`config.mk`:
```
export PLATFORM = asap7
export DESIGN_NAME = param_reader_2d
export DESIGN_NICKNAME = d
export VERILOG_FILES = /design/src/rtl/param_reader_2d.sv
export SDC_FILE = /design/constraint.sdc
export NUM_CORES = 1
export LEC_CHECK = 0
export ABC_AREA = 1
export CORE_AREA = 0.8 0.8 7.1 7.3
export CORNER = TC
export CTS_BUF_LIST = BUFx4_ASAP7_75t_R BUFx8_ASAP7_75t_R
export DETAILED_ROUTE_END_ITERATION = 16
export DIE_AREA = 0 0 7.9 8.1
export DONT_BUFFER_PORTS = 1
export GPL_TIMING_DRIVEN = 0
export PLACE_DENSITY = 0.8
export SYNTH_ARGS = -nofsm -noshare
export SYNTH_HDL_FRONTEND = slang
export SYNTH_SLANG_ARGS = --single-unit
```
`constraint.sdc`:
```
# times in ps, capacitances in fF
create_clock -name clk -period 230 [get_ports clk]
set_input_delay 34.5 -clock clk [delete_from_list [all_inputs] [get_ports clk]]
set_output_delay 34.5 -clock clk [all_outputs]
set_load 1 [all_outputs]
```
`src/rtl/param_reader_2d.sv`:
```
// param_reader_2d: read-side sequencer for the 2-D parameter loader.
// Walks every (sel_r, sel_c) address of the loader, captures param_in and
// streams the words to the datapath over a valid/ready handshake.
// Build option: define PARAM_COL_MAJOR_EN for column-major traversal
// (default build is row-major).
module param_reader_2d #(
    parameter int DATA_W = 16,
    parameter int ROWS   = 4,
    parameter int COLS   = 16,
    parameter int R_W    = 2,
    parameter int C_W    = 4
) (
    input  logic              clk,
    input  logic              reset_n,
    input  logic              start,
    output logic [R_W-1:0]    sel_r,
    output logic [C_W-1:0]    sel_c,
    input  logic [DATA_W-1:0] param_in,
    output logic [DATA_W-1:0] out_data,
    output logic              out_valid,
    input  logic              out_ready,
    output logic              out_last,
    output logic              busy,
    output logic              done
);

    localparam int N  = ROWS * COLS;
    localparam int IW = $clog2(N + 1);

    typedef enum logic {
        IDLE,
        STREAM
    } state_t;

    state_t              state_q;
    logic [R_W-1:0]      sel_r_q, sel_r_d;
    logic [C_W-1:0]      sel_c_q, sel_c_d;
    logic [IW-1:0]       issued_q;
    logic [DATA_W-1:0]   out_data_q;
    logic                out_valid_q;
    logic                out_last_q;
    logic                busy_q;
    logic                done_q;
    logic                load_d;
    logic                hs_d;
    logic                last_addr_d;

    // Load/handshake qualifiers and the next loader address
    always_comb begin
        load_d      = (state_q == STREAM) && (issued_q < IW'(N)) &&
                      (!out_valid_q || out_ready);
        hs_d        = out_valid_q && out_ready;
        last_addr_d = (issued_q == IW'(N - 1));
        sel_r_d     = sel_r_q;
        sel_c_d     = sel_c_q;
`ifdef PARAM_COL_MAJOR_EN
        if (sel_r_q == R_W'(ROWS - 1)) begin
            sel_r_d = '0;
            sel_c_d = (sel_c_q == C_W'(COLS - 1)) ? '0 : sel_c_q + C_W'(1);
        end else begin
            sel_r_d = sel_r_q + R_W'(1);
        end
`else
        if (sel_c_q == C_W'(COLS - 1)) begin
            sel_c_d = '0;
            sel_r_d = (sel_r_q == R_W'(ROWS - 1)) ? '0 : sel_r_q + R_W'(1);
        end else begin
            sel_c_d = sel_c_q + C_W'(1);
        end
`endif
    end

    // Sequencer FSM with registered address, output word and status flags
    always_ff @(posedge clk) begin
        if (!reset_n) begin
            state_q     <= IDLE;
            sel_r_q     <= '0;
            sel_c_q     <= '0;
            issued_q    <= '0;
            out_data_q  <= '0;
            out_valid_q <= 1'b0;
            out_last_q  <= 1'b0;
            busy_q      <= 1'b0;
            done_q      <= 1'b0;
        end else begin
            done_q <= 1'b0;
            case (state_q)
                IDLE: begin
                    if (start) begin
                        state_q  <= STREAM;
                        sel_r_q  <= '0;
                        sel_c_q  <= '0;
                        issued_q <= '0;
                        busy_q   <= 1'b1;
                    end
                end
                STREAM: begin
                    if (load_d) begin
                        out_data_q  <= param_in;
                        out_valid_q <= 1'b1;
                        out_last_q  <= last_addr_d;
                        sel_r_q     <= sel_r_d;
                        sel_c_q     <= sel_c_d;
                        issued_q    <= issued_q + IW'(1);
                    end else if (hs_d) begin
                        out_valid_q <= 1'b0;
                    end
                    // Final word consumed: the run is over, pulse done next cycle
                    if (hs_d && out_last_q) begin
                        out_last_q <= 1'b0;
                        state_q    <= IDLE;
                        busy_q     <= 1'b0;
                        done_q     <= 1'b1;
                    end
                end
                default: state_q <= IDLE;
            endcase
        end
    end

    assign sel_r     = sel_r_q;
    assign sel_c     = sel_c_q;
    assign out_data  = out_data_q;
    assign out_valid = out_valid_q;
    assign out_last  = out_last_q;
    assign busy      = busy_q;
    assign done      = done_q;

endmodule

```
# Word-level counts from Yosys, hierarchy flattened
# Index checks and enable logic that the tools add are counted.
dict set report totals {
  regBits 34
  in_bits 20
  out_inout_bits 26
}
dict set report classes {
  add_sub_neg 3
  n_lt_le_gt_ge 1
  eq_ne 7
  n_mux 23
  bitwise 1
  reduce_logical 15
}
# cell n
set op_table {}
lappend op_table {{$mux W7} 2}
lappend op_table {{$pmux W7 S2} 1}
lappend op_table {{$mux W4} 3}
lappend op_table {{$reduce_and A2 Y1} 6}
lappend op_table {{$mux W1} 9}
lappend op_table {{$mux W2} 4}
lappend op_table {{$pmux W4 S2} 1}
lappend op_table {{$add A7 B1 Y7 const B} 1}
lappend op_table {{$eq A7 B6 Y1 const B} 1}
lappend op_table {{$lt A7 B7 Y1 const B} 1}
lappend op_table {{$ne A2 B1 Y1 const B} 3}
lappend op_table {{$add A4 B1 Y4 const B} 1}
lappend op_table {{$eq A4 B4 Y1 const B} 1}
lappend op_table {{$logic_and A1 B1 Y1} 4}
lappend op_table {{$pmux W1 S2} 2}
lappend op_table {{$pmux W2 S2} 1}
lappend op_table {{$reduce_bool A2 Y1} 2}
lappend op_table {{$reduce_and A3 Y1} 1}
lappend op_table {{$add A2 B1 Y2 const B} 1}
lappend op_table {{$eq A2 B2 Y1 const B} 1}
lappend op_table {{$ne A2 B2 Y1 const B} 1}
lappend op_table {{$logic_not A1 Y1} 1}
lappend op_table {{$logic_or A1 B1 Y1} 1}
lappend op_table {{$not A1 Y1} 1}

# Depth between registers and ports, before layout
# Gate-level depths: netlist (run 1).
dict set report depth {
  word_depth 5
  depth_mapped 7
  depth_no_buf 6
}

# Least setup slack after synthesis (run 1)
# Ideal clock, no wire load.
dict set report synth_timing {
  kind {flip-flop to flip-flop}
  start {register state_q}
  end {register issued_q[1]}
  setup_ps 19.0
  arrival_ps 187.2
  t_required_ps 211.0
  path_slack_ps 23.8
  stages_incl_launch_ff 8
  n_path_buf 2
  synth_period_minus_slack_ps 206.2
  path_cell_list {DFFHQNx1 > BUFx6f > AND2x4 > INVx4 > OAI21x1 > BUFx6f > AO21x2 > NOR2x2}
}
dict set report synth_between {
  elab_chain_len 4
  word_cells_on_any_way 7
  cone_classes {2 x eq/ne; 1 x mux; 1 x bitwise; 3 x reduce/logical}
}
# item line_no
set synth_rtl {}
lappend synth_rtl {{start: declaration} 35} ;# state_t state_q;
lappend synth_rtl {{start signal: assignment} 76} ;# state_q <= IDLE;
lappend synth_rtl {{start signal: assignment} 90} ;# state_q <= STREAM;
lappend synth_rtl {{start signal: assignment} 111} ;# state_q <= IDLE;
lappend synth_rtl {{$logic_and A1 B1 Y1 (2 in a row)} 50} ;# load_d = (state_q == STREAM) && (issued_q < IW'(N)) &&
lappend synth_rtl {{$ne A2 B1 Y1 (no source line)} --}
lappend synth_rtl {{$reduce_and A2 Y1 (no source line)} --}
lappend synth_rtl {{end signal: assignment} 104} ;# issued_q <= issued_q + IW'(1);
lappend synth_rtl {{end: declaration} 38} ;# logic [IW-1:0] issued_q;
# Several ways; a longest one is shown, not always the timed one.
# A chain may end at the register's enable or synchronous reset.

# Final worst setup path (run 1)
dict set report layout_timing {
  start {register out_valid_q, in the netlist out_valid}
  end {register out_data_q[13], in the netlist out_data[13]}
}
dict set report layout_between {
  elab_chain_len 4
}
# item line_no
set layout_rtl {}
lappend layout_rtl {{start: declaration} 40} ;# logic out_valid_q;
lappend layout_rtl {{start signal: assignment} 81} ;# out_valid_q <= 1'b0;
lappend layout_rtl {{start signal: assignment} 100} ;# out_valid_q <= 1'b1;
lappend layout_rtl {{start signal: assignment} 106} ;# out_valid_q <= 1'b0;
lappend layout_rtl {{$logic_not A1 Y1} 51} ;# (!out_valid_q || out_ready);
lappend layout_rtl {{$logic_or A1 B1 Y1} 51}
lappend layout_rtl {{$logic_and A1 B1 Y1} 50}
lappend layout_rtl {{$reduce_and A2 Y1 (no source line)} --}
lappend layout_rtl {{end signal: assignment} 99} ;# out_data_q <= param_in;
lappend layout_rtl {{end: declaration} 39} ;# logic [DATA_W-1:0] out_data_q;
# Every way passes these cells.

==> results of run 1 <==
-- what timing repair did --
item                                    4_1_cts  5_1_grt
hold buffers                                 35        0
endpoints found under the hold margin        18        0
endpoints found under the setup margin        0        0
-- cells by family (layout without fill, tap and decap cells) --
group,Yosys count,count (layout)
flops,34,34
buf+inv,48,91
simple gates,39,39
compound gates,64,64
-- registers in the layout (all words and copies together) (netlist names) --
name,cells
out_data,16
state_q,1
busy,1
out_last,1
sel_c,4
issued_q,7
done,1
out_valid,1
sel_r,2
-- power groups by stage --
stage               combinational [W]  clock [W]  sequential (W)
floorplan                   0.0000503          0        0.000201
global placement            0.0000545          0        0.000202
detailed placement          0.0000555          0        0.000202
CTS                         0.0000670   0.000113        0.000195
global route                0.0000704   0.000118        0.000196
finish                      0.0000669   0.000112        0.000195
-- placed cells by master, fill, tap and decap left out, drive strengths merged --
cell,netlist,layout
INV,40,42
OAI21,22,22
NAND3,4,4
AO21,7,7
AND2,6,6
AOI211,1,1
NOR3,1,1
BUF,8,49
OR2,1,1
DFFHQN,34,34
AND3,1,1
OA21,3,3
AOI21,31,31
NAND2,10,10
NOR2,16,16
-- metal layers --
metal	up-vias	track usage (%)	routed length, um
M5	0	3.42	18
M1	661	-	-
M4	29	4.82	35
M3	85	19.5	222
M7	-	0	0
M2	826	15.8	143
M6	0	0	0
-- layout make-up --
type	count	area share (%)
Inverter	40	6.64
Multi-Input combinational cell	103	39.4
Tap cell	48	4.87
Sequential cell	34	34.5
Clock inverter	2	0.558
Buffer	8	3.09
Clock buffer	6	2.13
Timing Repair Buffer	35	8.87
-- final timing paths --
kind,end,slack [ps],depth (start not counted)
worst max-delay path,out_data[13]$_SDFFE_PN0P_,10,6
worst min-delay path,done$_SDFF_PN0_,10,3
worst max register to register,out_data[13]$_SDFFE_PN0P_,10,6
worst min register to register,out_data[15]$_SDFFE_PN0P_,53,1
-- metrics by stage --
| stage | setup slack (ps) | power [W] | hold slack (ps) |
|---|---|---|---|
| final | 9.52 | 0.000375 | 10.1 |
| after global routing | 4.40 | 0.000384 | 8.40 |
| after CTS | 13.4 | 0.000376 | 8.90 |
| after detailed placement | 10.7 | 0.000258 | 40.2 |
| after global placement | 15.1 | 0.000256 | 39.9 |
| after floorplan | 23.8 | 0.000252 | 39.3 |
-- critical path, delay by kind of cell, from the launching register on --
kind	cells	cell delay, ps
AOI/OAI and AO/OA	3	53
buffers and inverters	2	58
and+or+nand+nor	1	26
DFF	1	66
==> results.ini, run 1 <==
[status]
status=finished clean

[floorplanning]
initial_utilization_pct=59.2
row_count=24
die_y_um=8.10
dieArea_um2=64.0
core_um2=40.6
ios=46
die_w_um=7.90

[synth]
yosysMostFrequentCell=INVx1
ys_seq_elements=34
synth_flop_cell=DFFHQNx1
synth_top_area_share_pct=41.3
synth_fp_nets=205
synth_seq_area_share_pct=41.3
async_reset_ff_share_pct=0
yosysUniqueCellTypes=25
synthXorXnorAreaFrac_pct=0
synth_adder_area_share_pct=0
synth_area_um2=24.0
yosys.area.top_type=DFFHQNx1
synth_area_per_cell_um2=0.130
yosys_warnings=1
synth-compound-area-share_pct=30.4
synthTopCellsByArea=DFFHQNx1, AOI21x1, OAI21x1
syn_inst=185
synthSimpleGateAreaFrac_pct=16.7
synthTopCellsByCount=INVx1, DFFHQNx1, AOI21x1, OAI21x1, NOR2x1
synth_comb_area_leader=compound AO/OA/AOI/OAI gates

[sta]
fin_crit_sh_pct=95.9
worstMarginPinSlew_ps=67.9
slew_viol_final=0
fmax_mhz=4540
hold_viol=0
tns_ps=0
rsz0062_at_grt=false
fin_crit_ps=220
skew_ps=2.95
setup-violations-final=0
slew_headroom_pct=78.8

[power_and_ir_drop]
peakVddDrop_mv=2.70
powerDensity_nw_per_um2=13000
switching_share_pct=29.4
p_switching_w=0.000110
p_seq_share_pct=52.1
leakagePower_nw=22.5
combPwrFrac_pct=17.9
internal_power_w=0.000265
pwr-share-clk_pct=30.0

[cells_and_area]
fin_cells=276
drive_gt1_share_pct=31.1
utilization_pct=70.8
multi_input_area_um2=11.3
final_nets=247
insertedDiodeCount=0
regArea_um2=9.91
fillCellCount=200
final_area_um2=28.8
area_growth_pct=19.7

[clock_tree]
root_buffer=BUFx4
cts_setup_buffers=0
clk_latency_ps=55
cts_sinks=34
ctsResizeCount=0
cts_buffers=5
clk_pin_slew_ps=22
clock_path_buffers=2
cts_max_level=2
tritoncts=done

[grt]
grtUsageTotal_pct=8.96
grt_pass1_wl_um=719
grt_pass1_vias=1701
overflow=0
grt_max_degree=12

[critical_path]
crit_fanout=10
worstSetupStartpointType=flip-flop
required_ps=273
crit_path_cell_trace=INVx3 -> AOI21x1 -> NAND2x2 -> BUFx3 -> OAI21x1 -> AOI21x1
timing.rr.start=out_valid$_SDFFE_PN0P_
path_class=reg2reg
crit_path_start=out_valid$_SDFFE_PN0P_
cp_common_cell=AOI21x1
crit_slowest_cell=DFFHQNx1
cp.arrival_ps=263
slowest_delay_ps=66
critPathCaptureType=flip-flop

[flow_run]
cap_violations=0

[hold_path]
hp-class=in2reg
min-delay-start=out_ready

[placed_design]
place.gp.congestion=0.520
io_buffers=0
dp_hpwl_um=312
dpl.cell_count=233
placed_area_um2=25.4

[route]
wl_um=420
vias_per_cell=5.80
wire_per_inst_um=1.52
first_iter_violations=22
firstDrtPassIters=4
vias=1601
postRouteAntennaNets=0
drc=0

Note: power is estimated with default switching activity, not from simulation.
==> run 2: changes to the inputs <==
- PLACE_DENSITY: 0.8 -> 0.82
==> results.ini, run 2 (synthesis results as in run 1) <==
[critical_path]
path_class=reg2reg  ; unchanged
reg2reg_depth=6  ; unchanged
slowest_delay_ps=65  ; was 66 ps
timing.rr.start=out_valid$_SDFFE_PN0P_  ; unchanged
crit_fanout=10  ; unchanged
cp.arrival_ps=257  ; was 263 ps
worstSetupPathDepth=6  ; unchanged
crit_slowest_cell=DFFHQNx1  ; unchanged
crit_path_cell_trace=INVx3 -> AOI21x1 -> NAND2x2 -> BUFx3 -> OAI21x1 -> AOI21x1  ; unchanged
worstPathBufferInverterCount=2  ; unchanged
critPathCaptureType=flip-flop  ; unchanged
r2r_setup_slack_ps=14  ; was 10 ps
cp_common_cell=AOI21x1  ; unchanged
r2r_end=out_data[13]$_SDFFE_PN0P_  ; unchanged
critPathCapture=out_data[13]$_SDFFE_PN0P_  ; unchanged
worstSetupStartpointType=flip-flop  ; unchanged
crit_path_start=out_valid$_SDFFE_PN0P_  ; unchanged
required_ps=272  ; was 273 ps
crit_family=flip-flops  ; unchanged

[sta]
skew_ps=2.49  ; was 2.95 ps
setup-violations-final=0  ; unchanged
hold_viol=0  ; unchanged
worstMarginPinSlew_ps=71.5  ; was 67.9 ps
tns_ps=0  ; unchanged
slew_viol_final=0  ; unchanged
fin_crit_sh_pct=93.9  ; was 95.9%
fmax_mhz=4630  ; was 4540 MHz
slew_headroom_pct=77.6  ; was 78.8%
fin_crit_ps=216  ; was 220 ps
rsz0062_at_grt=false  ; unchanged

[grt]
grt_pass1_wl_um=672  ; was 719 um
overflow=0  ; unchanged
grt_pass1_vias=1643  ; was 1701
grtUsageTotal_pct=8.39  ; was 8.96%
grt_max_degree=11  ; was 12

[route]
drc=0  ; unchanged
wl_um=407  ; was 420 um
wire_per_inst_um=1.52  ; about the same
vias_per_cell=5.81  ; was 5.80
vias=1550  ; was 1601
first_iter_violations=9  ; was 22
firstDrtPassIters=4  ; unchanged
postRouteAntennaNets=0  ; unchanged

[clock_tree]
ctsResizeCount=0  ; unchanged
clk_pin_slew_ps=20  ; was 22 ps
cts_sinks=34  ; unchanged
clock_path_buffers=2  ; unchanged
root_buffer=BUFx4  ; unchanged
cts_buffers=5  ; unchanged
cts_max_level=2  ; unchanged
tritoncts=done  ; unchanged
hold_buffers=22  ; was 35
clk_latency_ps=54  ; was 55 ps
cts_setup_buffers=0  ; unchanged

[flow_run]
cap_violations=0  ; unchanged

[cells_and_area]
final_nets=239  ; was 247
final_cell_mix=INVx1, DFFHQNx1, AOI21x1, BUFx2, OAI21x1  ; was BUFx2, INVx1, DFFHQNx1, AOI21x1, OAI21x1
layout_commonest_cell=INVx1  ; was BUFx2
final_area_um2=28.0  ; was 28.8 um2
area_growth_pct=16.6  ; was 19.7%
largest_reg_flops=16  ; unchanged
fillCellCount=192  ; was 200
drive_gt1_share_pct=28.3  ; was 31.1%
insertedDiodeCount=0  ; unchanged
utilization_pct=69.0  ; was 70.8%

[floorplanning]
core_um2=40.6  ; unchanged
ios=46  ; unchanged
dieArea_um2=64.0  ; unchanged
row_count=24  ; unchanged
initial_utilization_pct=59.2  ; unchanged
die_w_um=7.90  ; unchanged
die_y_um=8.10  ; unchanged

[status]
status=finished clean  ; unchanged

[placed_design]
io_buffers=0  ; unchanged
dp_hpwl_um=313  ; was 312 um
place.gp.congestion=0.500  ; was 0.520
placed_area_um2=25.4  ; unchanged

[power_and_ir_drop]
peakVddDrop_mv=2.98  ; was 2.70 mV
leakagePower_nw=21.8  ; was 22.5 nW
powerDensity_nw_per_um2=12800  ; was 13000 nW/um2

[hold_path]
hp-class=in2reg  ; unchanged

==> run 2: cell types whose count changed in the layout (fill, tap and decap cells not counted) <==
cell / delta
INVx4: -1
INVx2: +2
BUFx2: -8
BUFx4: -1
INVx3: -1
==> run 2: worst min-delay path by stage <==
stage                      startpoint                  endpoint  slack [ps]  cells after the start
after floorplan                 start        state_q$_SDFF_PN0_          39                      2
after global placement          start        state_q$_SDFF_PN0_          40                      2
after detailed placement        start        state_q$_SDFF_PN0_          41                      2
after CTS                 param_in[0]  out_data[0]$_SDFFE_PN0P_        0.06                      3
after global routing      param_in[5]  out_data[5]$_SDFFE_PN0P_        0.06                      3
final                     param_in[5]  out_data[5]$_SDFFE_PN0P_         0.6                      3
==> run 2: where the power goes <==
| group | total, W | internal [W] | leakage [nW] | switching, W |
|---|---|---|---|---|
| clock | 0.0000987 | 0.0000416 | 0.699 | 0.0000571 |
| combinational | 0.0000643 | 0.0000250 | 13.5 | 0.0000392 |
| sequential | 0.000195 | 0.000187 | 7.60 | 0.00000829 |
| total | 0.000358 | 0.000254 | 21.8 | 0.000105 |
==> run 2: tightest hold or removal path, cell delays in order <==
cell and delay [ps]:
BUFx2 16, OAI21x1 12, AOI21x1 7
==> run 2: area by class of cell <==
class                           instances  area, um2  share of cell area [%]
Inverter                               40       1.91                    6.82
Buffer                                  8      0.889                    3.17
Tap cell                               48       1.40                    4.99
Multi-Input combinational cell        103       11.3                    40.4
Clock inverter                          2      0.117                   0.416
Timing Repair Buffer                   27       1.97                    7.02
Sequential cell                        34       9.91                    35.4
Clock buffer                            5      0.510                    1.82
==> run 2: metal layers <==
| layer | vias up | GRT usage [%] | wire [um] |
|---|---|---|---|
| M1 | 644 | - | - |
| M2 | 796 | 15.4 | 141 |
| M3 | 83 | 18.1 | 210 |
| M4 | 27 | 4.41 | 35 |
| M5 | 0 | 2.88 | 20 |
| M6 | 0 | 0 | 0 |
| M7 | - | 0 | 0 |
==> run 2: stage by stage <==
stage / cells / hold slack [ps] / power (W) / setup WS [ps]
global route: 267 / 0.0563 / 0.000368 / 6.46
global placement: 233 / 39.8 / 0.000256 / 16.2
finish: 267 / 0.576 / 0.000358 / 14.1
detailed placement: 233 / 40.6 / 0.000258 / 12.2
CTS: 262 / 0.0567 / 0.000357 / 15.4
floorplan: 185 / 39.3 / 0.000252 / 23.8
==> run 3: changes to the inputs <==
- CORE_AREA: 0.8 0.8 7.1 7.3 -> 0.8 0.8 7 7.2
- DIE_AREA: 0 0 7.9 8.1 -> 0 0 7.8 8
- PLACE_DENSITY: 0.82 -> 0.84
- clock period: 230 -> 280 ps (I/O delays scaled with it)
==> results.ini, run 3 (synthesis results as in run 1) <==
[status]
status=finished clean  ; unchanged

[grt]
grtUsageTotal_pct=8.50  ; was 8.39%
grt_max_degree=11  ; unchanged
grt_busiest_layer=M2  ; was M3
grt_pass1_vias=1643  ; unchanged
m3_usage_pct=16.3  ; was 18.1%
use_m4_pct=4.51  ; was 4.41%
overflow=0  ; unchanged
grt_pass1_wl_um=678  ; was 672 um
use_m2_pct=16.9  ; was 15.4%

[route]
first_iter_violations=10  ; was 9
wire_per_inst_um=1.49  ; was 1.52 um
firstDrtPassIters=2  ; was 4
drc=0  ; unchanged
postRouteAntennaNets=0  ; unchanged
vias=1522  ; was 1550
vias_per_cell=5.95  ; was 5.81
wl_um=381  ; was 407 um

[power_and_ir_drop]
leakagePower_nw=21.4  ; was 21.8 nW
powerDensity_nw_per_um2=11300  ; was 12800 nW/um2
finalPower_w=0.000310  ; was 0.000358 W
peakVddDrop_mv=3.91  ; was 2.98 mV

[cells_and_area]
multi_input_area_um2=11.3  ; unchanged
final_cell_mix=INVx1, DFFHQNx1, AOI21x1, OAI21x1, BUFx2  ; was INVx1, DFFHQNx1, AOI21x1, BUFx2, OAI21x1
layout_commonest_cell=INVx1  ; unchanged
area_growth_pct=14.3  ; was 16.6%
final_nets=229  ; was 239
regArea_um2=9.91  ; unchanged
fillCellCount=195  ; was 192
insertedDiodeCount=0  ; unchanged
largest_reg_flops=16  ; unchanged
drive_gt1_share_pct=25.2  ; was 28.3%

[critical_path]
reg2reg_depth=6  ; unchanged
critPathCaptureType=flip-flop  ; unchanged
r2r_end=out_data[14]$_SDFFE_PN0P_  ; was out_data[13]$_SDFFE_PN0P_
worstSetupStartpointType=flip-flop  ; unchanged
timing.rr.start=out_valid$_SDFFE_PN0P_  ; unchanged
crit_fanout=10  ; unchanged
r2r_setup_slack_ps=67  ; was 14 ps
required_ps=322  ; was 272 ps
path_class=reg2reg  ; unchanged
critPathCapture=out_data[14]$_SDFFE_PN0P_  ; was out_data[13]$_SDFFE_PN0P_
cp.arrival_ps=256  ; was 257 ps
crit_path_start=out_valid$_SDFFE_PN0P_  ; unchanged

[sta]
slew_headroom_pct=78.1  ; was 77.6%
fin_crit_sh_pct=76.2  ; was 93.9%
skew_ps=3.02  ; was 2.49 ps
setup-violations-final=0  ; unchanged
worstMarginPinSlew_ps=70.2  ; was 71.5 ps
fin_crit_ps=213  ; was 216 ps
rsz0062_at_grt=false  ; unchanged
tns_ps=0  ; unchanged
fmax_mhz=4690  ; was 4630 MHz
slew_viol_final=0  ; unchanged
hold_viol=0  ; unchanged

[placed_design]
io_buffers=0  ; unchanged
place.gp.congestion=0.524  ; was 0.500
dp_hpwl_um=299  ; was 313 um

[clock_tree]
hold_buffers=17  ; was 22
clk_pin_slew_ps=21  ; was 20 ps
cts_setup_buffers=0  ; unchanged
ctsResizeCount=0  ; unchanged
tritoncts=done  ; unchanged
root_buffer=BUFx4  ; unchanged
cts_max_level=2  ; unchanged
clk_latency_ps=54  ; about the same
cts_buffers=5  ; unchanged
cts_sinks=34  ; unchanged
clock_path_buffers=2  ; unchanged

[floorplanning]
initial_utilization_pct=62.9  ; was 59.2%
die_w_um=7.80  ; was 7.90 um
core_um2=38.2  ; was 40.6 um2
die_y_um=8  ; was 8.10 um
row_count=23  ; was 24
dieArea_um2=62.4  ; was 64.0 um2
ios=46  ; unchanged

[flow_run]
cap_violations=0  ; unchanged

[hold_path]
hp-class=in2reg  ; unchanged

run 3: cell count changes in the layout (fill, tap and decap cells not counted), sizes merged:
cell  delta
INV      -1
BUF      -8
run 3: critical path: stages (launching register included):
cell      delay [ps]
DFFHQNx1          65
INVx3             18
AOI21x1           21
NAND2x2           26
BUFx3             39
OAI21x1           16
AOI21x1           14
run 3: stage by stage:
stage | hold slack (ps) | instance area [um2] | util (%) | worst slack [ps] | instances
after floorplan | 46.8 | 24.0 | - | 73.8 | 185
after global placement | 47.9 | 25.4 | 66.4 | 66.2 | 231
after detailed placement | 48.2 | 25.4 | 66.4 | 63.9 | 231
after CTS | 5.54 | 27.5 | 71.8 | 67.2 | 256
after global routing | 3.91 | 27.5 | 71.8 | 57.5 | 256
final | 5.43 | 27.5 | 71.8 | 66.7 | 256
run 3: cell type report:
class,count,area share (%)
buffer,8,3.24
clock buffer,7,2.87
clock inverter,1,0.212
inverter,40,6.96
multi-input combinational,103,41.2
sequential,34,36.1
tap,46,4.89
timing repair buffer,17,4.51
run 3: worst min-delay path by stage:
stage,startpoint,to,slack (ps),cells past startpoint
detailed placement,start,state_q$_SDFF_PN0_,48,2
global placement,start,state_q$_SDFF_PN0_,48,2
global route,start,state_q$_SDFF_PN0_,4,3
floorplan,start,state_q$_SDFF_PN0_,47,2
CTS,start,state_q$_SDFF_PN0_,6,3
finish,start,state_q$_SDFF_PN0_,5,3
run 3: per-layer routing:
metal  share of wire [%]  wire [um]  up-vias
M6                     0          0        0
M7                     0          0        -
M5                   7.3         28        0
M2                    36        137      782
M3                    48        183       83
M4                   8.4         32       32
M1                     -          -      625
run 3: power by group:
group	leakage, nW	internal [W]	switching [W]
clock	1.01	0.0000513	0.0000480
combinational	12.8	0.0000187	0.0000313
sequential	7.60	0.000154	0.00000673
total	21.4	0.000224	0.0000860
